<file path="src/rtl/ram_arbiter_2ch.sv">
// Two-client round-robin arbiter in front of a single-port RAM with registered Q.
// Grants are combinational, RAM commands are registered, and read data returns two cycles after the grant.
module ram_arbiter_2ch #(
  parameter int ADD_WIDTH  = 7,
  parameter int DATA_WIDTH = 32,
  parameter int MAX_BURST  = 4
) (
  input  logic                  Clk,
  input  logic                  Rst_n,
  input  logic                  Req0,
  input  logic                  We0,
  input  logic [ADD_WIDTH-1:0]  Add0,
  input  logic [DATA_WIDTH-1:0] Data0,
  output logic                  Gnt0,
  output logic                  Rvalid0,
  output logic [DATA_WIDTH-1:0] Rdata0,
  input  logic                  Req1,
  input  logic                  We1,
  input  logic [ADD_WIDTH-1:0]  Add1,
  input  logic [DATA_WIDTH-1:0] Data1,
  output logic                  Gnt1,
  output logic                  Rvalid1,
  output logic [DATA_WIDTH-1:0] Rdata1,
  output logic                  Ram_we,
  output logic [ADD_WIDTH-1:0]  Ram_add,
  output logic [DATA_WIDTH-1:0] Ram_data,
  input  logic [DATA_WIDTH-1:0] Ram_q
);

  localparam int CW = $clog2(MAX_BURST + 1);
  localparam logic [CW-1:0] MAX_CNT = CW'(MAX_BURST);
  localparam logic [CW-1:0] ONE_CNT = CW'(1);

  typedef enum logic [1:0] {IDLE, OWN0, OWN1} state_t;

  state_t          state_reg, state_next;
  logic            last_reg, last_next;
  logic [CW-1:0]   cnt_reg, cnt_next;
  logic [CW-1:0]   cnt_inc;
  logic            gnt0_c, gnt1_c;

  logic                  ram_we_reg;
  logic [ADD_WIDTH-1:0]  ram_add_reg;
  logic [DATA_WIDTH-1:0] ram_data_reg;
  logic                  vld1_reg, vld2_reg;
  logic                  tag1_reg, tag2_reg;

  logic                  xfer;
  logic                  win_we;
  logic [ADD_WIDTH-1:0]  win_add;
  logic [DATA_WIDTH-1:0] win_data;

  logic [1:0]            rvalid;
  logic [DATA_WIDTH-1:0] rdata [2];

  assign cnt_inc = (cnt_reg == MAX_CNT) ? MAX_CNT : cnt_reg + ONE_CNT;

  always_comb begin
    state_next = state_reg;
    last_next  = last_reg;
    cnt_next   = cnt_reg;
    gnt0_c     = 1'b0;
    gnt1_c     = 1'b0;
    case (state_reg)
      IDLE: begin
        // On contention the client not served last wins.
        if (Req0 && (!Req1 || last_reg)) begin
          gnt0_c     = 1'b1;
          state_next = OWN0;
          cnt_next   = ONE_CNT;
        end else if (Req1) begin
          gnt1_c     = 1'b1;
          state_next = OWN1;
          cnt_next   = ONE_CNT;
        end
      end
      OWN0: begin
        if (Req0 && (!Req1 || cnt_reg < MAX_CNT)) begin
          gnt0_c   = 1'b1;
          cnt_next = cnt_inc;
        end else if (Req1) begin
          gnt1_c     = 1'b1;
          state_next = OWN1;
          cnt_next   = ONE_CNT;
          last_next  = 1'b0;
        end else begin
          state_next = IDLE;
          last_next  = 1'b0;
        end
      end
      OWN1: begin
        if (Req1 && (!Req0 || cnt_reg < MAX_CNT)) begin
          gnt1_c   = 1'b1;
          cnt_next = cnt_inc;
        end else if (Req0) begin
          gnt0_c     = 1'b1;
          state_next = OWN0;
          cnt_next   = ONE_CNT;
          last_next  = 1'b1;
        end else begin
          state_next = IDLE;
          last_next  = 1'b1;
        end
      end
      default: state_next = IDLE;
    endcase
  end

  always_ff @(posedge Clk or negedge Rst_n) begin
    if (!Rst_n) begin
      state_reg <= IDLE;
      last_reg  <= 1'b1;
      cnt_reg   <= '0;
    end else begin
      state_reg <= state_next;
      last_reg  <= last_next;
      cnt_reg   <= cnt_next;
    end
  end

  assign Gnt0 = gnt0_c & Rst_n;
  assign Gnt1 = gnt1_c & Rst_n;

  assign xfer     = Gnt0 | Gnt1;
  assign win_we   = Gnt1 ? We1   : We0;
  assign win_add  = Gnt1 ? Add1  : Add0;
  assign win_data = Gnt1 ? Data1 : Data0;

  // Tag pipeline aligns with the RAM's command register plus its registered Q.
  always_ff @(posedge Clk or negedge Rst_n) begin
    if (!Rst_n) begin
      ram_we_reg   <= 1'b0;
      ram_add_reg  <= '0;
      ram_data_reg <= '0;
      vld1_reg     <= 1'b0;
      vld2_reg     <= 1'b0;
      tag1_reg     <= 1'b0;
      tag2_reg     <= 1'b0;
    end else begin
      ram_we_reg <= xfer & win_we;
      if (xfer) begin
        ram_add_reg  <= win_add;
        ram_data_reg <= win_data;
      end
      vld1_reg <= xfer & ~win_we;
      tag1_reg <= Gnt1;
      vld2_reg <= vld1_reg;
      tag2_reg <= tag1_reg;
    end
  end

  assign Ram_we   = ram_we_reg;
  assign Ram_add  = ram_add_reg;
  assign Ram_data = ram_data_reg;

  generate
    for (genvar gi = 0; gi < 2; gi++) begin : g_ret
      logic [DATA_WIDTH-1:0] hold_reg;
      assign rvalid[gi] = vld2_reg && (tag2_reg == 1'(gi));
      always_ff @(posedge Clk or negedge Rst_n) begin
        if (!Rst_n)          hold_reg <= '0;
        else if (rvalid[gi]) hold_reg <= Ram_q;
      end
      assign rdata[gi] = rvalid[gi] ? Ram_q : hold_reg;
    end
  endgenerate

  assign Rvalid0 = rvalid[0];
  assign Rvalid1 = rvalid[1];
  assign Rdata0  = rdata[0];
  assign Rdata1  = rdata[1];

endmodule

</file>
<file path="config.mk">
export PLATFORM = ihp-sg13g2
export DESIGN_NAME = ram_arbiter_2ch
export DESIGN_NICKNAME = d
export VERILOG_FILES = /design/src/rtl/ram_arbiter_2ch.sv
export SDC_FILE = /design/constraint.sdc
export NUM_CORES = 1
export LEC_CHECK = 0
export BUFFER_PORTS_ARGS = -buffer_cell sg13g2_buf_4
export CAP_MARGIN = 30
export CORE_MARGIN = 20
export CORE_UTILIZATION = 40
export CTS_BUF_LIST = sg13g2_buf_16
export CTS_CLUSTER_SIZE = 5
export DETAILED_ROUTE_END_ITERATION = 8
export PLACE_DENSITY = 0.72
export SLEW_MARGIN = 10
export SYNTH_ARGS = -nofsm -noshare
export SYNTH_HDL_FRONTEND = slang
export SYNTH_SLANG_ARGS = --single-unit
</file>
<file path="constraint.sdc">
create_clock -name Clk -period 1.4 [get_ports Clk]
set_clock_uncertainty 0.2 [all_clocks]
set_input_delay 0.07 -clock Clk [delete_from_list [all_inputs] [get_ports Clk]]
set_output_delay 0.07 -clock Clk [all_outputs]
set_load 0.02 [all_outputs]
</file>
==> results.yml, run 1 <==
setup_path:
  criticalPathCategory: "flop to output pin"
  endpoint_kind: "output pin"
  critPathTopFamily: "simple AND/OR/NAND/NOR gates"
  required_ns: 1.13
  cp.arrival_ns: 1.16
  cp_max_fo: 5
  crit_path_frequent_cell: "buf_8"
  cp_slowest_cell: "dfrbpq_2"
  cp_cell_sequence: "nor2b_1, a221oi_1, and2_2, buf_8, and2_1, buf_8"
  critPathLaunchType: "flop"
  critPathBufInv: 2
  cpPeakStageDelay_ns: 0.19
global_route:
  track_usage: 0.110
  grt_pass1_wl_um: 44400
  grt_max_degree: 17
  first_global_vias: 5464
  antenna_found_initial: 0
  overflow: 0
outcome:
  status: "finished with violations"
  violations: "max-fanout violations, negative setup slack"
clock_tree:
  insertion_delay_ns: 0.28
  htree_num_levels: 5
  cts_tree: "built"
  root_buffer: "buf_16"
  clockBufferDepth: 3
  clk_pin_slew_worst_paths_ns: 0.02
  cts_made_buffers: 49
  cts_sinks: 114
route:
  remaining_drc_errors: 0
  drtIter0Drc: 451
  firstDrtPassIters: 4
  vias: 5389
  viasPerCell: 5.95
  routed_wl_um: 32600
  post_drt_wl_per_cell_um: 35.9
  final_antenna_net_count: 0
timing:
  period_minus_slack_ns: 1.43
  maxSlewViolCount: 0
  setup_ws_ns: -0.0308
  drv_fanout: 1
  final.period_utilization: 1.02
  fmax_mhz: 699
  finalHoldViolations: 0
  relSlewSlack: 0.896
  rsz0062_at_grt: "true"
  setup_viol_count_final: 1
  tightest_slew_ns: 0.260
yosys:
  ys_seq_area_frac: 0.607
  synthCells: 427
  synth_cell_types: 23
  syn_area_per_cell_um2: 21.5
  yosysWarningCount: 1
  syn_nets: 543
  netlist_area_mm2: 0.00920
  ys_seq_elements: 114
  yosys.area.top_type: "dfrbpq_1"
  synth_top_area_frac: 0.607
  synth_area_leaders: "dfrbpq_1 (61%), mux2_1 (13%), nor2_1 (9.4%)"
die:
  num_tap_cells: 0
  die_h_um: 192
  start_util: 0.413
  std_cell_rows: 39
  dieArea_mm2: 0.0367
  io_pins: 224
  dieWidth_um: 192
  fp.coreArea_mm2: 0.0223
finish:
  seq_area_mm2: 0.00559
  fill_cells: 746
  drive_above_1_share: 0.362
  final_common_cell: "buf_4"
  fin_cells: 906
  multi_input_area_mm2: 0.00312
  largest_register_ffs: 64
  final_util: 0.781
  layout_common_cells: "buf_4 (219), nor2_1 (119), dlygate4sd3_1 (119)"
  stdcell_area_mm2: 0.0174
  n_antenna_cell: 0
  areaGrowthSynthToFinish_pct: 89.2
  nets: 1010
place:
  post-dp-hpwl_um: 19800
  gp_congestion: 0.611
  portBuffers: 223
  place_area_mm2: 0.0127
  preCtsSetupSlack_ns: -0.00180
  dp_cells: 700
pwr:
  ir_drop_mv: 6.85
  design_power_total_mw: 18.0
  power_leakage_nw: 546
  p_per_area_mw_per_mm2: 1030
hold_path:
  hold_class: "input port to asynchronous set/reset pin"
flow_run:
  max-cap-violations: 0
## Yosys cell counts
master	n
nand4_1	1
nor2_1	119
or2_2	1
and2_1	7
nand2_1	8
dfrbpq_1	114
nand3_1	3
mux2_1	64
a22oi_1	6
buf_16	1
inv_1	9
nor2_2	1
buf_4	1
buf_1	17
nand3b_1	2
a21oi_1	4
buf_2	1
a221oi_1	42
nor2b_1	2
nand2b_1	4
o21ai_1	3
buf_8	12
a21o_1	5
## routing by layer
| layer | global-route usage | vias up | share of wire | routed length (µm) |
|---|---|---|---|---|
| Metal1 | - | 2544 | - | - |
| Metal2 | 0.289 | 2634 | 0.54 | 17700 |
| Metal3 | 0.163 | 207 | 0.41 | 13300 |
| Metal4 | 0.00466 | 4 | 0.045 | 1480 |
| Metal5 | 0 | - | 0.0016 | 53 |
## power by group
part / switching [mW] / internal [mW]
sequential: 0.401 / 6.11
clock: 1.67 / 5.09
combinational: 2.23 / 2.45
total: 4.30 / 13.7
## cell type report
cell class	instances	share of cell area
Clock buffer	49	0.128
Clock inverter	14	0.00438
Inverter	9	0.00282
Multi-Input combinational cell	272	0.179
Sequential cell	114	0.321
Timing Repair Buffer	448	0.364
## final timing paths
kind	startpoint	end	slack, ns	depth (start not counted)
setup / recovery	state_reg[1]$_DFFE_PN0P_	Gnt0	-0.03	6
hold / removal	Rst_n	g_ret[0].hold_reg[9]$_DFF_PN0_	0.06	2
setup reg to reg	state_reg[1]$_DFFE_PN0P_	Ram_data[24]$_DFFE_PN0P_	0.02	8
hold reg to reg	Ram_data[26]$_DFFE_PN0P_	Ram_data[26]$_DFFE_PN0P_	0.12	2
max in group asynchronous	Rst_n	g_ret[1].hold_reg[23]$_DFF_PN0_	0.10	5
min in group Clk	Req1	cnt_reg[0]$_DFFE_PN0P_	0.06	5
## cell families (layout without fill, tap and decap cells)
logic type / Yosys count / in the layout / synth area share
mux: 64 / 64 / 0.126
buf+inv: 41 / 520 / 0.0570
flops: 114 / 114 / 0.607
simple gates: 148 / 148 / 0.122
compound gates: 60 / 60 / 0.0872
## through the flow
step	hold slack, ns	setup TNS [ns]
2_1_floorplan	-0.0330	0
3_3_place_gp	-0.0147	0
3_5_place_dp	-0.0139	-0.00180
4_1_cts	-0.0630	-0.0383
5_1_grt	0.0665	-0.451
6_report	0.0626	-0.0308
## repair_timing
action / in CTS / in global routing
setup endpoints to repair: 45 / 56
resized for setup: 17 / 32
pin swaps: 3 / 8
setup buffers: 2 / 21
hold buffers: 119 / 1
endpoints found under the hold margin: 121 / 3
No activity file was read; power rests on OpenSTA's default activity.
==> inputs of run 2 (changes only) <==
--- a/config.mk
+++ b/config.mk
@@ -12,6 +12,7 @@
 export CTS_BUF_LIST = sg13g2_buf_16
 export CTS_CLUSTER_SIZE = 5
 export DETAILED_ROUTE_END_ITERATION = 8
+export MAX_ROUTING_LAYER = Metal4
 export PLACE_DENSITY = 0.72
 export SLEW_MARGIN = 10
 export SYNTH_ARGS = -nofsm -noshare
==> constraint.sdc (replaced) <==
create_clock -name Clk -period 1.8 [get_ports Clk]
set_clock_uncertainty 0.2 [all_clocks]
set_input_delay 0.09 -clock Clk [delete_from_list [all_inputs] [get_ports Clk]]
set_output_delay 0.09 -clock Clk [all_outputs]
set_load 0.02 [all_outputs]
==> run 2 against run 1 <==
The flow finishes with violations (max-fanout violations). Design area decreased by 3.8%. Die area stayed put. Critical path depth rose by 2. Sequential cell count did not move. Register-to-register slack gained 0.07 ns. Hold slack better by 0.049 ns. Worst setup slack better by 0.10 ns. Sequential share of layout area rose by 1.2 points. Clock power is 23% lower. Combinational power decreased by 27%. Sequential power fell by 23%.
==> results.yml, run 2 (synthesized netlist as in run 1, its figures left out) <==
die:
  num_tap_cells: 0
  fp.coreArea_mm2: 0.0223
  std_cell_rows: 39
  die_h_um: 192
  start_util: 0.413
  dieArea_mm2: 0.0367
  dieWidth_um: 192
  io_pins: 224
place:
  post-dp-hpwl_um: 19800
  gp_congestion: 0.766
  portBuffers: 223
  preCtsSetupSlack_ns: 0.245
hold_path:
  hold_class: "flop to flop"
  min_path_cells: 2
  min-delay-start: "Ram_add[4]$_DFFE_PN0P_"
  holdPathEnd: "Ram_add[4]$_DFFE_PN0P_"
timing:
  period_minus_slack_ns: 1.73
  drv_fanout: 1
  maxSlewViolCount: 0
  tightest_slew_ns: 0.297
  setup_ws_ns: 0.0700
  final.period_utilization: 0.961
  finalHoldViolations: 0
  fmax_mhz: 578
  setup_viol_count_final: 0
  relSlewSlack: 0.881
  rsz0062_at_grt: "false"
  tns_ns: 0
  holdWs_ns: 0.112
pwr:
  power_leakage_nw: 570
  ir_drop_mv: 7.78
  p_per_area_mw_per_mm2: 815
setup_path:
  cp_max_fo: 8
  cp_slowest_cell: "dlygate4sd3_1"
  endpoint_kind: "flop"
  rr_endpoint: "Ram_data[27]$_DFFE_PN0P_"
  cp.arrival_ns: 1.69
  cp_cell_sequence: "dlygate4sd3_1, buf_4, inv_1, buf_1, buf_1, nor2_1, a221oi_1, dlygate4sd3_1"
  rrSetupSlack_ns: 0.09
  reg2reg_from: "state_reg[1]$_DFFE_PN0P_"
  criticalPathCategory: "input port to flop"
  critPathLaunchType: "input port"
  rr_worst_depth: 7
  cpPeakStageDelay_ns: 0.41
  required_ns: 1.76
outcome:
  violations: "max-fanout violations"
  status: "finished with violations"
clock_tree:
  insertion_delay_ns: 0.28
  cts_sinks: 114
  htree_num_levels: 5
  clk_pin_slew_worst_paths_ns: 0.02
  cts_made_buffers: 49
  root_buffer: "buf_16"
  clockBufferDepth: 3
  cts_tree: "built"
finish:
  layout_common_cells: "buf_4 (224), dlygate4sd3_1 (120), nor2_1 (119)"
  largest_register_ffs: 64
  final_common_cell: "buf_4"
  drive_above_1_share: 0.323
  fill_cells: 811
  multi_input_area_mm2: 0.00309
  nets: 974
  seq_area_mm2: 0.00558
  areaGrowthSynthToFinish_pct: 82.0
  n_antenna_cell: 0
  final_util: 0.751
flow_run:
  max-cap-violations: 0
route:
  firstDrtPassIters: 4
  vias: 5072
  drtIter0Drc: 357
  routed_wl_um: 29200
  final_antenna_net_count: 0
  remaining_drc_errors: 0
  post_drt_wl_per_cell_um: 33.6
  viasPerCell: 5.83
global_route:
  antenna_found_initial: 0
  overflow: 0
  grt_pass1_wl_um: 43100
  grt_max_degree: 17
  first_global_vias: 5368
  track_usage: 0.146
run 2: cell types whose count changed in the layout (fill, tap and decap cells not counted), sizes merged:
cell         previous run  this run
dlygate4sd2             1         0
dlygate4sd3           119       120
buf                   377       341
run 2: report_power, final:
group	switching (mW)	internal, mW	total, mW
Clock	1.26	3.96	5.21
Combinational	1.65	1.75	3.40
Sequential	0.284	4.75	5.03
run 2: per-layer routing:
metal   GRT usage  routed length [µm]  vias up
Metal1          -                   -     2476
Metal2      0.276               15700     2459
Metal3      0.155               12600      137
Metal4    0.00453                 889        0
Metal5          -                   0        -
run 2: worst max-delay path by stage:
stage,start,endpoint,slack (ns)
after floorplan,state_reg[0]$_DFFE_PN0P_,tag1_reg$_DFF_PN0_,0.58
after detailed placement,state_reg[1]$_DFFE_PN0P_,Ram_data[13]$_DFFE_PN0P_,0.24
after global placement,state_reg[1]$_DFFE_PN0P_,Ram_data[13]$_DFFE_PN0P_,0.34
final,Rst_n,Ram_data[28]$_DFFE_PN0P_,0.07
after CTS,state_reg[1]$_DFFE_PN0P_,Ram_data[22]$_DFFE_PN0P_,0.003
after global routing,Rst_n,Ram_data[4]$_DFFE_PN0P_,0.003
run 2: cell type report:
type | instances | area share
clock buffers | 49 | 0.133
clock inverters | 14 | 0.00455
inverters | 9 | 0.00293
multi-input cells | 272 | 0.185
flip-flops and latches | 114 | 0.334
repair buffers | 412 | 0.341
run 2: through the flow:
step	power, mW	instances	cell area (µm²)
4_1_cts	13.6	868	16700
5_1_grt	14.1	870	16700
3_3_place_gp	8.04	685	12500
3_5_place_dp	8.11	685	12500
2_1_floorplan	6.47	427	9200
6_report	13.6	870	16700
run 2: what timing repair did:
action	4_1_cts	5_1_grt
setup endpoints to repair	0	8
hold buffers	120	0
hold endpoints to repair	114	0
setup buffers	0	2
gates resized for setup	0	5
run 2: worst max-delay path, delay by kind of cell:
family | cells | cell delay (ns)
buffers and inverters | 6 | 1.37
AOI/OAI and AO/OA | 1 | 0.16
and+or+nand+nor | 1 | 0.07
